## src/rtl/sdram_port_scheduler.sv

```systemverilog
// Arbitrates the SDRAM between refresh, two read ports and two write ports, tracking
// per-port burst addresses with wrap and issuing one burst command at a time.
module sdram_port_scheduler #(
    parameter int ADDR_W = 23,
    parameter int LEN_W  = 8,
    parameter int USED_W = 10
) (
    input  logic                  iCLK,
    input  logic                  iRST,
    input  logic [4*USED_W-1:0]   iUSEDW,
    input  logic [4*ADDR_W-1:0]   iBASE_ADDR,
    input  logic [4*ADDR_W-1:0]   iMAX_ADDR,
    input  logic [4*LEN_W-1:0]    iLENGTH,
    input  logic [3:0]            iLOAD,
    input  logic                  iREF_REQ,
    input  logic                  iCMD_READY,
    input  logic                  iCMD_DONE,
    output logic                  oCMD_VALID,
    output logic                  oCMD_WRITE,
    output logic [1:0]            oCMD_PORT,
    output logic [ADDR_W-1:0]     oCMD_ADDR,
    output logic [LEN_W-1:0]      oCMD_LEN,
    output logic                  oREF_GRANT,
    output logic                  oBUSY
);

    typedef enum logic [1:0] {StIdle, StRef, StIssue, StBusy} state_e;

    state_e state_q, state_d;

    logic [USED_W-1:0] usedw_a [4];
    logic [ADDR_W-1:0] base_a  [4];
    logic [ADDR_W-1:0] max_a   [4];
    logic [LEN_W-1:0]  len_a   [4];

    logic [ADDR_W-1:0] addr_q [4];
    logic [ADDR_W-1:0] addr_d [4];
    logic [ADDR_W:0]   nxt_a  [4];

    logic rr_rd_q, rr_rd_d;
    logic rr_wr_q, rr_wr_d;

    logic              cmd_valid_q, cmd_valid_d;
    logic              cmd_write_q, cmd_write_d;
    logic [1:0]        cmd_port_q, cmd_port_d;
    logic [ADDR_W-1:0] cmd_addr_q, cmd_addr_d;
    logic [LEN_W-1:0]  cmd_len_q, cmd_len_d;
    logic              ref_grant_q, ref_grant_d;
    logic              upd_en;

    logic [3:0] req;
    logic [1:0] rd_req, wr_req;
    logic       rd_sel, wr_sel;
    logic [1:0] win_port;

    always_comb begin
        for (int p = 0; p < 4; p++) begin
            usedw_a[p] = iUSEDW[p*USED_W +: USED_W];
            base_a[p]  = iBASE_ADDR[p*ADDR_W +: ADDR_W];
            max_a[p]   = iMAX_ADDR[p*ADDR_W +: ADDR_W];
            len_a[p]   = iLENGTH[p*LEN_W +: LEN_W];
        end
    end

    // Write ports want service once a full burst is buffered; read ports once they can take one.
    always_comb begin
        req = '0;
        for (int p = 0; p < 4; p++) begin
            if (p < 2) begin
                req[p] = 32'(usedw_a[p]) >= 32'(len_a[p]);
            end else begin
                req[p] = 32'(usedw_a[p]) < 32'(len_a[p]);
            end
        end
    end

    always_comb begin
        rd_req   = req[3:2];
        wr_req   = req[1:0];
        rd_sel   = (rd_req == 2'b11) ? rr_rd_q : rd_req[1];
        wr_sel   = (wr_req == 2'b11) ? rr_wr_q : wr_req[1];
        win_port = (|rd_req) ? {1'b1, rd_sel} : {1'b0, wr_sel};
    end

    always_comb begin
        state_d     = state_q;
        rr_rd_d     = rr_rd_q;
        rr_wr_d     = rr_wr_q;
        cmd_valid_d = cmd_valid_q;
        cmd_write_d = cmd_write_q;
        cmd_port_d  = cmd_port_q;
        cmd_addr_d  = cmd_addr_q;
        cmd_len_d   = cmd_len_q;
        ref_grant_d = ref_grant_q;
        upd_en      = 1'b0;
        unique case (state_q)
            StIdle: begin
                if (iREF_REQ) begin
                    state_d     = StRef;
                    ref_grant_d = 1'b1;
                end else if (|req) begin
                    state_d     = StIssue;
                    cmd_valid_d = 1'b1;
                    cmd_write_d = ~(|rd_req);
                    cmd_port_d  = win_port;
                    cmd_addr_d  = addr_q[win_port];
                    cmd_len_d   = len_a[win_port];
                    if (|rd_req) begin
                        rr_rd_d = ~rd_sel;
                    end else begin
                        rr_wr_d = ~wr_sel;
                    end
                end
            end
            StIssue: begin
                if (iCMD_READY) begin
                    state_d     = StBusy;
                    cmd_valid_d = 1'b0;
                end
            end
            StBusy: begin
                if (iCMD_DONE) begin
                    state_d = StIdle;
                    upd_en  = 1'b1;
                end
            end
            StRef: begin
                if (iCMD_DONE) begin
                    state_d     = StIdle;
                    ref_grant_d = 1'b0;
                end
            end
            default: state_d = StIdle;
        endcase
    end

    // One extra bit keeps addr + len from overflowing at the top of the address space.
    always_comb begin
        for (int p = 0; p < 4; p++) begin
            nxt_a[p]  = {1'b0, addr_q[p]} + (ADDR_W+1)'(cmd_len_q);
            addr_d[p] = addr_q[p];
            if (upd_en && (cmd_port_q == 2'(p))) begin
                if (nxt_a[p] >= {1'b0, max_a[p]}) begin
                    addr_d[p] = base_a[p];
                end else begin
                    addr_d[p] = nxt_a[p][ADDR_W-1:0];
                end
            end
            if (iLOAD[p]) begin
                addr_d[p] = base_a[p];
            end
        end
    end

    always_ff @(posedge iCLK or posedge iRST) begin
        if (iRST) begin
            state_q     <= StIdle;
            rr_rd_q     <= 1'b0;
            rr_wr_q     <= 1'b0;
            cmd_valid_q <= 1'b0;
            cmd_write_q <= 1'b0;
            cmd_port_q  <= 2'd0;
            cmd_addr_q  <= '0;
            cmd_len_q   <= '0;
            ref_grant_q <= 1'b0;
            for (int p = 0; p < 4; p++) begin
                addr_q[p] <= '0;
            end
        end else begin
            state_q     <= state_d;
            rr_rd_q     <= rr_rd_d;
            rr_wr_q     <= rr_wr_d;
            cmd_valid_q <= cmd_valid_d;
            cmd_write_q <= cmd_write_d;
            cmd_port_q  <= cmd_port_d;
            cmd_addr_q  <= cmd_addr_d;
            cmd_len_q   <= cmd_len_d;
            ref_grant_q <= ref_grant_d;
            for (int p = 0; p < 4; p++) begin
                addr_q[p] <= addr_d[p];
            end
        end
    end

    assign oCMD_VALID = cmd_valid_q;
    assign oCMD_WRITE = cmd_write_q;
    assign oCMD_PORT  = cmd_port_q;
    assign oCMD_ADDR  = cmd_addr_q;
    assign oCMD_LEN   = cmd_len_q;
    assign oREF_GRANT = ref_grant_q;
    assign oBUSY      = (state_q != StIdle);

endmodule

```

## config.mk

```make
export PLATFORM = asap7
export DESIGN_NAME = sdram_port_scheduler
export DESIGN_NICKNAME = d
export VERILOG_FILES = /design/src/rtl/sdram_port_scheduler.sv
export SDC_FILE = /design/constraint.sdc
export NUM_CORES = 1
export LEC_CHECK = 0
export BUFFER_PORTS_ARGS = -buffer_cell BUFx2_ASAP7_75t_R
export CELL_PAD_IN_SITES_DETAIL_PLACEMENT = 1
export CELL_PAD_IN_SITES_GLOBAL_PLACEMENT = 1
export CORE_ASPECT_RATIO = 2
export CORE_UTILIZATION = 45
export CORNER = WC
export CTS_BUF_LIST = BUFx8_ASAP7_75t_R
export DETAILED_ROUTE_END_ITERATION = 7
export PLACE_DENSITY = 0.91
export RECOVER_POWER = 50
export REMOVE_ABC_BUFFERS = 1
export SLEW_MARGIN = 10
export SYNTH_ARGS = -nofsm -noshare
export SYNTH_HDL_FRONTEND = slang
export SYNTH_SLANG_ARGS = --single-unit
```

## constraint.sdc

```tcl
# times in ps, capacitances in fF
create_clock -name iCLK -period 2880 [get_ports iCLK]
set_clock_uncertainty 20 [all_clocks]
set_input_delay 144 -clock iCLK [delete_from_list [all_inputs] [get_ports iCLK]]
set_output_delay 144 -clock iCLK [all_outputs]
set_load 0.5 [all_outputs]
```

## After elaboration in Yosys (flattened, before gate mapping)

Index checks and enable logic that the tools add are counted.

| word-level totals | value |
|---|---|
| logic and storage cells | 103 |
| output and inout bits | 37 |
| bits in registers | 132 |
| bits of input ports | 265 |

| operators by class | value |
|---|---|
| mux-type cells | 35 |
| reductions and logical operators | 22 |
| $lt $le $gt $ge | 9 |
| add/sub/neg operators | 4 |
| eq/ne operators | 15 |
| bitwise gates (word level) | 5 |

Operators by type and width:

| cell | number |
|---|---|
| 2-to-1 mux 23 bit | 14 |
| adder 23 x 8 -> 24 bit | 4 |
| greater-or-equal comparator 24 x 23 -> 1 bit | 4 |
| binary-select mux 23 bit (select 2 bit) | 1 |
| greater-or-equal comparator 10 x 8 -> 1 bit | 2 |
| less-than comparator 10 x 8 -> 1 bit | 2 |
| binary-select mux 8 bit (select 2 bit) | 1 |
| 2-to-1 mux 8 bit | 2 |
| nonzero test 2 bit | 7 |
| == test 2 bit, second input constant | 6 |
| AND reduction 4 bit | 3 |
| 2-to-1 mux 2 bit | 5 |
| inequality test 2 bit, second input constant | 5 |
| 2-to-1 mux 1 bit | 9 |
| AND reduction 3 bit | 3 |
| one-hot mux 2 bit (3 select lines) | 1 |
| == test 2 x 1 -> 1 bit, second input constant | 2 |
| logical AND 1 bit | 4 |
| logical NOT 2 bit | 2 |
| NOT 1 bit | 4 |
| one-hot mux 1 bit (2 select lines) | 2 |
| OR reduction 2 bit | 2 |
| OR reduction 4 bit | 1 |
| greater-or-equal comparator 3 bit, second input constant | 1 |
| other kinds (3) | 3 |

## Longest topological paths before layout

Gate-level depths: netlist of the first run.

| depth | value |
|---|---|
| depth after elaboration | 8 |
| mapped depth | 20 |

## Worst setup path after synthesis of the first run

OpenSTA, ideal clock, no wires.

| path | value |
|---|---|
| path kind | register to register |
| start point | reg cmd_len_q[0] (netlist: oCMD_LEN[0]) |
| end point | reg addr_q[46] (netlist bit) |
| data arrival time | 985.1 ps |
| setup time | 34.0 ps |
| cell stages (with the launch flop) | 21 |
| required time | 2826.0 ps |
| buffers on the path | 6 |
| slack | 1840.9 ps |
| cell sequence | DFFASRHQNx1 BUFx2 BUFx2 OR2x2 BUFx2 FAx1 MAJx2 AOI211x1 OR3x1 BUFx3 OA21x2 OA33x2 OA22x2 OR5x1 OA21x2 AO21x1 BUFx3 BUFx3 AO21x1 NAND2x1 OA21x2 |

| on the way | value |
|---|---|
| word-level cells in the longest chain between the ends | 5 |

Ends and longest elaborated chain:

| element | RTL line | source |
|---|---|---|
| start, declared | 47 | `logic [LEN_W-1:0] cmd_len_q, cmd_len_d;` |
| start signal, assigned | 177 | `cmd_len_q <= cmd_len_d;` |
| adder 23 x 8 -> 24 bit (*) | 140 | `nxt_a[p] = {1'b0, addr_q[p]} + (ADDR_W+1)'(cmd_len_q);` |
| greater-or-equal comparator 24 x 23 -> 1 bit | 143 | `if (nxt_a[p] >= {1'b0, max_a[p]}) begin` |
| 2-to-1 mux 23 bit (*) | 143 |  |
| 2-to-1 mux 23 bit (*) | 142 | `if (upd_en && (cmd_port_q == 2'(p))) begin` |
| 2-to-1 mux 23 bit (*) | 149 | `if (iLOAD[p]) begin` |
| end signal, assigned by index | 180 | `addr_q[p] <= addr_d[p];` |
| end, declared | 36 | `logic [ADDR_W-1:0] addr_q [4];` |

Every way passes the cells marked *; elsewhere a longest branch is shown, timed or not. The select of a mux whose other input is x is not followed.
A chain may end at the register's enable or synchronous reset.

## Worst setup path in the final report of the first run

| path | value |
|---|---|
| start point | reg cmd_len_q[0] (netlist: oCMD_LEN[0]) |
| end point | reg addr_q[69] (netlist bit) |

The elaborated chain is that of the path after synthesis.

==> qor.yml, run 1 <==
status: "complete, but fails checks"
failed_checks: "slew limit"
hold_path_depth: 3
antenna_left: 0
grt_max_degree: 69
rows: 115
pwr-share-clk: 0.082
track_usage: 0.136
synthesis.area_um2: 221
reg2reg_depth: 15
netlist.area_leader.share: 0.227
syn_avg_cell_area_um2: 0.121
cp-end-kind: "flop"
critPathLaunchType: "flop"
multi_input_area_um2: 153
cts_tree: "built"
cts_made_buffers: 17
dieArea_um2: 588
vias: 19290
ys_types: 48
regArea_um2: 50.0
worstSkewPairLatency_ps: 95
cts.clk_slew.worst_paths_ps: 25
worst_pin_slew_ps: 664
cts_resized: 0
yosys_warnings: 1
ys_top_cells_by_area: "DFFASRHQNx1, AO21x1, XNOR2x2"
htreeDepth: 4
drcViolationCount: 0
gr-total-overflow: 0
ys_seq_area_frac: 0.227
hold_viol: 0
fillerInstances: 3589
ys_async_sr_fraction: 1.00
netlist.top_cell.by_area: "DFFASRHQNx1"
relSlewSlack: -1.07
pin_count: 302
cp_top_family: "compound AO/OA/AOI/OAI gates"
critPathSlowestCell: "DFFASRHQNx1"
p_comb_frac: 0.699
area_growth_pct: 14.3
gp_congestion: 0.658
path_max_fanout: 22
drt_pass1_iterations: 4
p_int_uw: 259
cpPeakStageDelay_ps: 183
grt_pass1_vias: 18897
min_period_ps: 1210
syn_inst: 1829
switching_share: 0.453
m2_length_um: 1970
finalMaxSlewViolations: 114
cts_sinks: 132
switchingPower_uw: 217
cts_hold_buf: 0
dr_wl_m4_um: 814
path_cells: "OR2x2 > FAx1 > OA211x2 > OAI21x1 > AO211x2 > NOR2x1 > XNOR2x2 > XOR2x2 > AND5x1 > OA31x2 > OA21x2 > BUFx2 > OR2x2 > AO21x1 > OA21x2"
cts_buffer_depth: 2
fin_crit_sh: 0.420
wl_um: 6760
ys.flop_type: "DFFASRHQNx1"
cts-root-buf: "BUFx8"
report.final.setup_viol: 0
ys_ff_latch: 132
crit_type: "reg2reg"
crit_buf_inv: 1
ff2ff_setup_slack_ps: 1670
rsz0062_at_grt: "no"
post-dp-hpwl_um: 5520
power_density_nw_per_um2: 1900
irDropWorstVdd_uv: 898
num_antenna_cells: 0
final_core_util: 0.520
postCtsSetupRepairBufs: 0
dieWidth_um: 17.7
hold_path_class: "in2reg"
max-cap-violations: 0
leakagePower_uw: 2.39
path_depth: 15
fmax_mhz: 827
drive_above_1_share: 0.404
nets: 2454
seq_power_share: 0.220
cp.required_ps: 2924
wire_per_inst_um: 2.79
drt_iter0_drc: 378
die_h_um: 33.3
wl_m3_um: 3700
cp_data_arrival_time_ps: 1254
tns_ps: 0
coreArea_um2: 485
grt_pass1_wl_um: 10100
start_util: 0.455
io_buffer_count: 301
drt-vias-per-instance: 7.94
-- routing by layer --
layer	vias up	track usage	part of all wire
M7	-	0.00321	0.0027
M6	4	0.000109	0
M5	4	0.0374	0.039
M4	198	0.0414	0.12
M3	1389	0.316	0.55
M2	10597	0.257	0.29
M1	7098	-	-
-- worst paths after layout --
path	from	to
min	iBASE_ADDR[68]	addr_q[45]
max reg2reg	oCMD_LEN[0]	addr_q[69]
min reg2reg	oCMD_VALID	oCMD_VALID
min in group asynchronous	iRST	addr_q[86]
max in group asynchronous	iRST	addr_q[61]
max	oCMD_LEN[0]	addr_q[69]
-- metrics by stage --
step / area [um2] / cells / setup slack [ps] / hold WS, ps / total power [uW]
after detailed placement: 248 / 2396 / 1699 / 63.4 / 436
after CTS: 252 / 2428 / 1695 / 58.8 / 476
after global routing: 252 / 2428 / 1652 / 57.0 / 493
after floorplan: 217 / 1841 / 1774 / 60.0 / 376
after global placement: 248 / 2396 / 1723 / 63.3 / 429
final: 252 / 2428 / 1670 / 62.0 / 478
-- flip-flops by register name, indices dropped and copies added, names as in the netlist --
register / flops
oCMD_VALID: 1
oCMD_ADDR: 23
addr_q: 92
oCMD_PORT: 2
oREF_GRANT: 1
rr_wr_q: 1
oCMD_LEN: 8
rr_rd_q: 1
oCMD_WRITE: 1
state_q: 2
-- power by group through the flow --
stage          clock, uW  combinational [uW]  sequential (uW)
6_report            39.0                 334              105
5_1_grt             40.7                 346              106
4_1_cts             39.2                 333              104
3_5_place_dp           0                 331              105
3_3_place_gp           0                 325              104
2_1_floorplan          0                 274              102
-- synthesized netlist by cell type, types with 15 or more instances --
library cell and number:
XOR2x2 33, NAND3x1 15, OR3x1 98, BUFx2 104, OA211x2 51, AND4x1 25, XNOR2x2 80, OA22x2 17
AO221x1 43, MAJx2 36, OR4x1 32, AND3x1 107, AND2x2 93, AOI22x1 24, INVx1 196, NOR2x1 82
OR2x2 60, OAI21x1 34, DFFASRHQNx1 132, AO22x1 26, NAND2x1 107, OA21x2 113, AOI21x1 41, AO21x1 149
-- worst reg2reg max path, stage by stage, from the launching register on --
cell and delay, ps:
DFFASRHQNx1 183, OR2x2 76, FAx1 42, OA211x2 83, OAI21x1 51, AO211x2 108
NOR2x1 71, XNOR2x2 56, XOR2x2 51, AND5x1 65, OA31x2 43, OA21x2 88
BUFx2 111, OR2x2 72, AO21x1 28, OA21x2 32
-- area by class of cell --
type,instances,area share
clock buffer,21,0.0146
clock inverter,11,0.00364
inverter,199,0.0347
multi-input combinational,1378,0.605
sequential,132,0.198
tap,230,0.0266
tie,132,0.0229
timing repair buffer,325,0.0940
-- layout by cell type (no fill, tap or decap), types with 6 or more instances in the layout --
cell,synthesis,layout
AOI21x1,41,41
OA21x2,113,113
NOR3x1,12,12
TIEHIx1,1,132
INVx1,196,196
OR2x2,60,60
AO22x1,26,26
XOR2x2,33,33
AOI211x1,9,9
AO222x2,8,8
OA222x2,7,7
NAND2x1,107,107
XNOR2x2,80,80
AND3x1,107,107
OA211x2,51,51
BUFx2,104,325
DFFASRHQNx1,132,132
MAJx2,36,36
OA31x2,12,12
AND5x1,10,10
AO32x1,10,10
OAI21x1,34,34
OA22x2,17,17
NOR2x1,82,82
OR4x1,32,32
AND4x1,25,25
OR3x1,98,98
AND2x2,93,93
AO221x1,43,43
OAI22x1,11,11
OR5x1,7,7
AO21x1,149,146
AOI22x1,24,24
AOI221x1,6,6
BUFx8,0,21
NAND3x1,15,15
-- cell families (layout without fill, tap and decap cells) --
logic type                 Yosys count  in the layout  share of synthesized area
DFF                                132            132                      0.227
AOI/OAI and AO/OA                  575            575                      0.311
and+or+nand+nor                    650            650                      0.273
adders and majority gates           40             40                     0.0251
xor gates and xnor gates           113            113                     0.0821
other                                1            132                   0.000198
buffers and inverters              318            556                     0.0815
No activity file was read; power rests on OpenSTA's default activity.
==> run 2, diff against run 1 <==
CORE_UTILIZATION = 41   (was 45)
PLACE_DENSITY = 0.88   (was 0.91)
clock period = 990 ps   (was 2880 ps; I/O delays follow)
==> run 2 against run 1 <==
  * The flow still finishes with violations (slew limit)
  * Sequential power grew to 2.7 times the previous value
  * Register-to-register slack worse by 1700 ps
  * Die area is 8.9% higher
  * Setup slack worse by 1700 ps
  * Largest power group unchanged
==> qor.yml, run 2 (synthesis gave the netlist of run 1 again) <==
path_cells: "BUFx3 > OR2x2 > FAx1 > MAJx2 > AOI211x1 > OR3x1 > BUFx3 > OR4x1 > NAND3x1 > NAND2x1 > OR5x1 > OA21x2 > AO21x1 > BUFx4f > AND3x1 > AO21x1 > AO22x1"  # was OR2x2 > FAx1 > OA211x2 > OAI21x1 > AO211x2 > NOR2x1 > XNOR2x2 > XOR2x2 > AND5x1 > OA31x2 > OA21x2 > BUFx2 > OR2x2 > AO21x1 > OA21x2
pin_count: 302  # unchanged
r2r_start: "oCMD_LEN[0]"  # unchanged
path_max_fanout: 17  # was 22
hold_path_class: "in2reg"  # unchanged
cts_buffer_depth: 2  # unchanged
drt-vias-per-instance: 7.82  # was 7.94
wl_um: 7200  # was 6760 um
cp-end-kind: "flop"  # unchanged
min_period_ps: 977  # was 1210 ps
cp.required_ps: 1056  # was 2924 ps
drt_iter0_drc: 384  # was 378
coreArea_um2: 535  # was 485 um2
max-cap-violations: 0  # unchanged
cts.clk_slew.worst_paths_ps: 24  # was 25 ps
dp.cells: 2452  # was 2396
cts-root-buf: "BUFx8"  # unchanged
stdcell_count: 2585  # was 2428
finalMaxSlewViolations: 104  # was 114
worst_pin_slew_ps: 591  # was 664 ps
whs_ps: 6.48  # was 62.0 ps
post-dp-hpwl_um: 5710  # was 5520 um
place_area_um2: 252  # was 248 um2
cts_sinks: 132  # unchanged
die_h_um: 34.8  # was 33.3 um
wire_per_inst_um: 2.78  # was 2.79 um
dieArea_um2: 640  # was 588 um2
critPathSlowestCell: "DFFASRHQNx1"  # unchanged
drive_above_1_share: 0.440  # was 0.404
gr-total-overflow: 0  # unchanged
irDropWorstVdd_uv: 2290  # was 898 uV
failed_checks: "slew limit"  # unchanged
path_depth: 17  # was 15
fin_crit_sh: 0.987  # was 0.420
power_density_nw_per_um2: 5380  # was 1900 nW/um2
reg2reg_to: "addr_q[48]"  # was addr_q[69]
final_common_cell: "BUFx2"  # unchanged
crit_end: "addr_q[48]"  # was addr_q[69]
drcViolationCount: 0  # unchanged
relSlewSlack: -0.846  # was -1.07
cp_top_family: "simple AND/OR/NAND/NOR gates"  # was compound AO/OA/AOI/OAI gates
fmax_mhz: 1020  # was 827 MHz
largest_reg_flops: 92  # unchanged
worstSkewPairLatency_ps: 96  # was 95 ps
io_buffer_count: 301  # unchanged
rsz0062_at_grt: "yes"  # was no
grt_pass1_wl_um: 10800  # was 10100 um
status: "complete, but fails checks"  # unchanged
vias: 20214  # was 19290
cpPeakStageDelay_ps: 113  # was 183 ps
dieWidth_um: 18.4  # was 17.7 um
reg2reg_depth: 17  # was 15
cp-startpoint: "oCMD_LEN[0]"  # unchanged
final_cell_mix: "BUFx2, INVx1, AO21x1, DFFASRHQNx1, TIEHIx1"  # unchanged
rows: 121  # was 115
drt_pass1_iterations: 5  # was 4
grt_pass1_vias: 19917  # was 18897
crit_type: "reg2reg"  # unchanged
antenna_left: 0  # unchanged
ff2ff_setup_slack_ps: 13  # was 1670 ps
critPathLaunchType: "flop"  # unchanged
leakagePower_uw: 2.54  # was 2.39 uW
report.final.setup_viol: 0  # unchanged
crit_buf_inv: 3  # was 1
nets: 2600  # was 2454
cp_data_arrival_time_ps: 1043  # was 1254 ps
largest_register: "addr_q"  # unchanged
area_growth_pct: 19.3  # was 14.3%
track_usage: 0.132  # was 0.136
fin_area_um2: 263  # was 252 um2
cts_made_buffers: 17  # unchanged
start_util: 0.413  # was 0.455
hold_viol: 0  # unchanged
num_antenna_cells: 0  # unchanged
gp_congestion: 0.635  # was 0.658
cts_tree: "built"  # unchanged
htreeDepth: 4  # unchanged
grt_max_degree: 62  # was 69
-- run 2: final cells by class --
type,instances,area (um2)
Timing Repair Buffer,471,35.0
Tap cell,242,7.06
Clock buffer,18,3.15
Multi-Input combinational cell,1378,153
Fill cell,3858,271
Clock inverter,13,0.846
Inverter,199,8.75
Sequential cell,132,50.0
Tie cell,132,5.77
-- run 2: per-layer routing --
metal  global-route usage  routed length (um)
M2                  0.249                2150
M3                  0.310                4010
M4                 0.0278                 689
M5                 0.0463                 355
M6                      0                   1
M7                      0                   0
-- run 2: where the power goes --
part	switching (uW)	internal (uW)	total, uW
registers	80.4	206	287
clock network	52.1	51.4	104
logic	510	513	1030
-- run 2: timing repair --
action,in CTS,in global routing
setup buffers,0,6
pin swaps,0,3
setup endpoints to repair,3,46
hold buffers,94,2
hold endpoints to repair,121,2
resized for setup,1,7
-- run 2: worst min path at each step --
stage,start,end,slack (ps),cells after the start
2_1_floorplan,iBASE_ADDR[68],addr_q[45],39,2
3_3_place_gp,oCMD_ADDR[14],oCMD_ADDR[14],63,1
3_5_place_dp,oCMD_ADDR[12],oCMD_ADDR[12],64,1
4_1_cts,iLENGTH[4],oCMD_LEN[4],2,4
5_1_grt,iBASE_ADDR[79],addr_q[10],0.5,3
6_report,iBASE_ADDR[89],addr_q[20],6,3
-- run 2: metrics by stage --
step	setup WS, ps	utilization	TNS [ps]	power (uW)
floorplan	-116	-	-2369	1090
global placement	25.8	0.471	0	1270
detailed placement	1.75	0.471	0	1290
CTS	11.8	0.491	0	1400
global route	-2.85	0.493	-3.34	1460
finish	12.9	0.493	0	1420
-- run 2: worst reg2reg max path, delay by kind of cell (launching register included) --
kind                       cells  stage delay (ps)
AOI/OAI and AO/OA              5              210
adders and majority gates      2              101
buffers and inverters          3              154
DFF                            1              113
and+or+nand+nor                7              370
==> run 3, diff against run 2 <==
CORE_MARGIN = 3   (was not set)
TNS_END_PERCENT = 10   (was not set)
==> run 3 against run 2 <==
  * The flow finishes with violations (capacitance limit, slew limit)
  * Critical path depth fell by 1
  * Sequential power hardly changed
  * Combinational power about the same
  * Clock power about the same
  * Final area is 0.11% lower
  * Total power decreased by 0.12%
  * Setup slack improved by 5.8 ps
  * First-iteration DRC count up 9.1%
  * Flip-flop and latch count did not move
  * Wire length is 9.0% higher
  * Utilization is 0.36 points higher
  * Non-clock buffer count shrank 3
  * Critical path type unchanged
  * Critical endpoint is now addr_q[39]
  * Largest power group unchanged
  * Highest routed layer is now M5
==> qor.yml, run 3 (synthesis gave the netlist of run 1 again) <==
report.final.setup_viol: 0  # unchanged
area_growth_pct: 19.2  # was 19.3%
die_h_um: 38.8  # was 34.8 um
fin_crit_sh: 0.981  # was 0.987
crit_buf_inv: 2  # was 3
stdcell_count: 2580  # was 2585
status: "complete, but fails checks"  # unchanged
switchingPower_uw: 646  # was 642 uW
grt_pass1_wl_um: 11400  # was 10800 um
grt_max_degree: 59  # was 62
p_int_uw: 766  # was 770 uW
start_util: 0.416  # was 0.413
cts_made_buffers: 17  # unchanged
critPathSlowestCell: "DFFASRHQNx1"  # unchanged
whs_ps: 8.22  # was 6.48 ps
critPathLaunchType: "flop"  # unchanged
pin_count: 302  # unchanged
finalMaxSlewViolations: 59  # was 104
ff2ff_setup_slack_ps: 19  # was 13 ps
nets: 2597  # was 2600
cp-end-kind: "flop"  # unchanged
worstHoldStart: "iBASE_ADDR[83]"  # was iBASE_ADDR[89]
dieArea_um2: 869  # was 640 um2
hold_end: "addr_q[14]"  # was addr_q[20]
reg2reg_to: "addr_q[39]"  # was addr_q[48]
dp.cells: 2447  # was 2452
drt-vias-per-instance: 7.77  # was 7.82
wl_um: 7850  # was 7200 um
dieWidth_um: 22.4  # was 18.4 um
setup_ws_ps: 18.7  # was 12.9 ps
pwr-share-clk: 0.076  # was 0.073
worstSkewPairLatency_ps: 97  # was 96 ps
worst_pin_slew_ps: 838  # was 591 ps
switching_share: 0.457  # was 0.454
num_antenna_cells: 0  # unchanged
seq_power_share: 0.204  # was 0.203
relSlewSlack: -1.62  # was -0.846
final_core_util: 0.496  # was 0.493
htreeDepth: 4  # unchanged
largest_reg_flops: 92  # unchanged
reg2reg_depth: 16  # was 17
drcViolationCount: 0  # unchanged
gp_congestion: 0.605  # was 0.635
coreArea_um2: 530  # was 535 um2
fillerInstances: 3882  # was 3858
place_area_um2: 251  # was 252 um2
vias: 20045  # was 20214
post-dp-hpwl_um: 6390  # was 5710 um
fmax_mhz: 1030  # was 1020 MHz
cts-root-buf: "BUFx8"  # unchanged
cpPeakStageDelay_ps: 116  # was 113 ps
hold_viol: 0  # unchanged
cp_data_arrival_time_ps: 1038  # was 1043 ps
cts_buffer_depth: 2  # unchanged
rows: 120  # was 121
hold_path_class: "in2reg"  # unchanged
crit_type: "reg2reg"  # unchanged
r2r_start: "oCMD_LEN[0]"  # unchanged
cp_top_family: "simple AND/OR/NAND/NOR gates"  # unchanged
drt_pass1_iterations: 4  # was 5
hold_path_depth: 3  # unchanged
path_cells: "BUFx2 > OR2x2 > FAx1 > MAJx2 > MAJx2 > AO211x2 > AND2x2 > AO21x1 > AND2x2 > OA222x2 > AND5x1 > OA21x2 > NOR2x1 > BUFx6f > AO22x1 > OR3x1"  # was BUFx3 > OR2x2 > FAx1 > MAJx2 > AOI211x1 > OR3x1 > BUFx3 > OR4x1 > NAND3x1 > NAND2x1 > OR5x1 > OA21x2 > AO21x1 > BUFx4f > AND3x1 > AO21x1 > AO22x1
irDropWorstVdd_uv: 2040  # was 2290 uV
fin_area_um2: 263  # about the same
drt_iter0_drc: 419  # was 384
drive_above_1_share: 0.441  # was 0.440
cts.clk_slew.worst_paths_ps: 25  # was 24 ps
largest_register: "addr_q"  # unchanged
antenna_left: 0  # unchanged
final_common_cell: "BUFx2"  # unchanged
cp.required_ps: 1056  # about the same
p_comb_frac: 0.721  # was 0.724
track_usage: 0.104  # was 0.132
gr-total-overflow: 0  # unchanged
final_cell_mix: "BUFx2, INVx1, AO21x1, DFFASRHQNx1, TIEHIx1"  # unchanged
failed_checks: "capacitance limit, slew limit"  # was slew limit
io_buffer_count: 301  # unchanged
grt_pass1_vias: 19455  # was 19917
wire_per_inst_um: 3.04  # was 2.78 um
max-cap-violations: 1  # was 0
min_period_ps: 971  # was 977 ps
cts_tree: "built"  # unchanged
leakagePower_uw: 2.54  # about the same
cts_sinks: 132  # unchanged
preCtsSetupSlack_ps: 24.6  # was 1.75 ps
rsz0062_at_grt: "no"  # was yes
path_max_fanout: 10  # was 17
power_density_nw_per_um2: 5370  # was 5380 nW/um2
-- run 3: cell types whose count changed in the layout (fill, tap and decap cells not counted), sizes merged --
cell | before | now
BUF | 489 | 486
-- run 3: worst max path at each step --
stage | start | cells past startpoint | slack [ps] | end
floorplan | oCMD_LEN[0] | 14 | -116 | addr_q[82]
global placement | oCMD_LEN[0] | 15 | 44 | addr_q[27]
global route | oCMD_LEN[0] | 16 | 0.009 | addr_q[25]
CTS | oCMD_LEN[0] | 15 | 21 | addr_q[37]
detailed placement | oCMD_LEN[0] | 15 | 25 | addr_q[29]
finish | oCMD_LEN[0] | 16 | 19 | addr_q[39]
-- run 3: cell type report --
cell class | instances | area (um2) | share of cell area
Multi-Input combinational cell | 1378 | 153 | 0.580
Sequential cell | 132 | 50.0 | 0.190
Timing Repair Buffer | 468 | 34.7 | 0.132
Inverter | 199 | 8.75 | 0.0333
Tap cell | 240 | 7.00 | 0.0266
Tie cell | 132 | 5.77 | 0.0219
Clock buffer | 18 | 3.15 | 0.0120
Clock inverter | 13 | 1.04 | 0.00394
-- run 3: timing repair --
item | in CTS | in global routing
setup buffers | 0 | 0
resized for setup | 0 | 1
hold endpoints to repair | 145 | 0
setup endpoints to repair | 0 | 18
hold buffers | 102 | 0
-- run 3: stage by stage --
step           power (uW)  setup TNS [ps]
3_3_place_gp         1270               0
6_report             1410               0
4_1_cts              1410               0
5_1_grt              1460               0
2_1_floorplan        1090           -2369
3_5_place_dp         1290               0
-- run 3: worst register-to-register path, stage delays in order, from the launching register on --
cell and delay (ps):
DFFASRHQNx1 116, BUFx2 63, OR2x2 49, FAx1 53, MAJx2 53, MAJx2 46, AO211x2 80, AND2x2 62
AO21x1 37, AND2x2 37, OA222x2 59, AND5x1 66, OA21x2 40, NOR2x1 41, BUFx6f 48, AO22x1 45
OR3x1 47
-- run 3: per-layer routing --
| layer | routed length [um] | track usage | vias up |
|---|---|---|---|
| M1 | - | - | 7382 |
| M2 | 2260 | 0.176 | 11222 |
| M3 | 4280 | 0.244 | 1196 |
| M4 | 837 | 0.0388 | 245 |
| M5 | 471 | 0.0425 | 0 |
| M6 | 0 | 0 | 0 |
| M7 | 0 | 0 | - |
-- run 3: power groups by stage --
stage	Sequential [uW]	Clock (uW)	Combinational [uW]
final	288	107	1020
after global routing	292	112	1060
after CTS	287	108	1010
after detailed placement	289	0	1000
after global placement	287	0	983
after floorplan	297	0	795
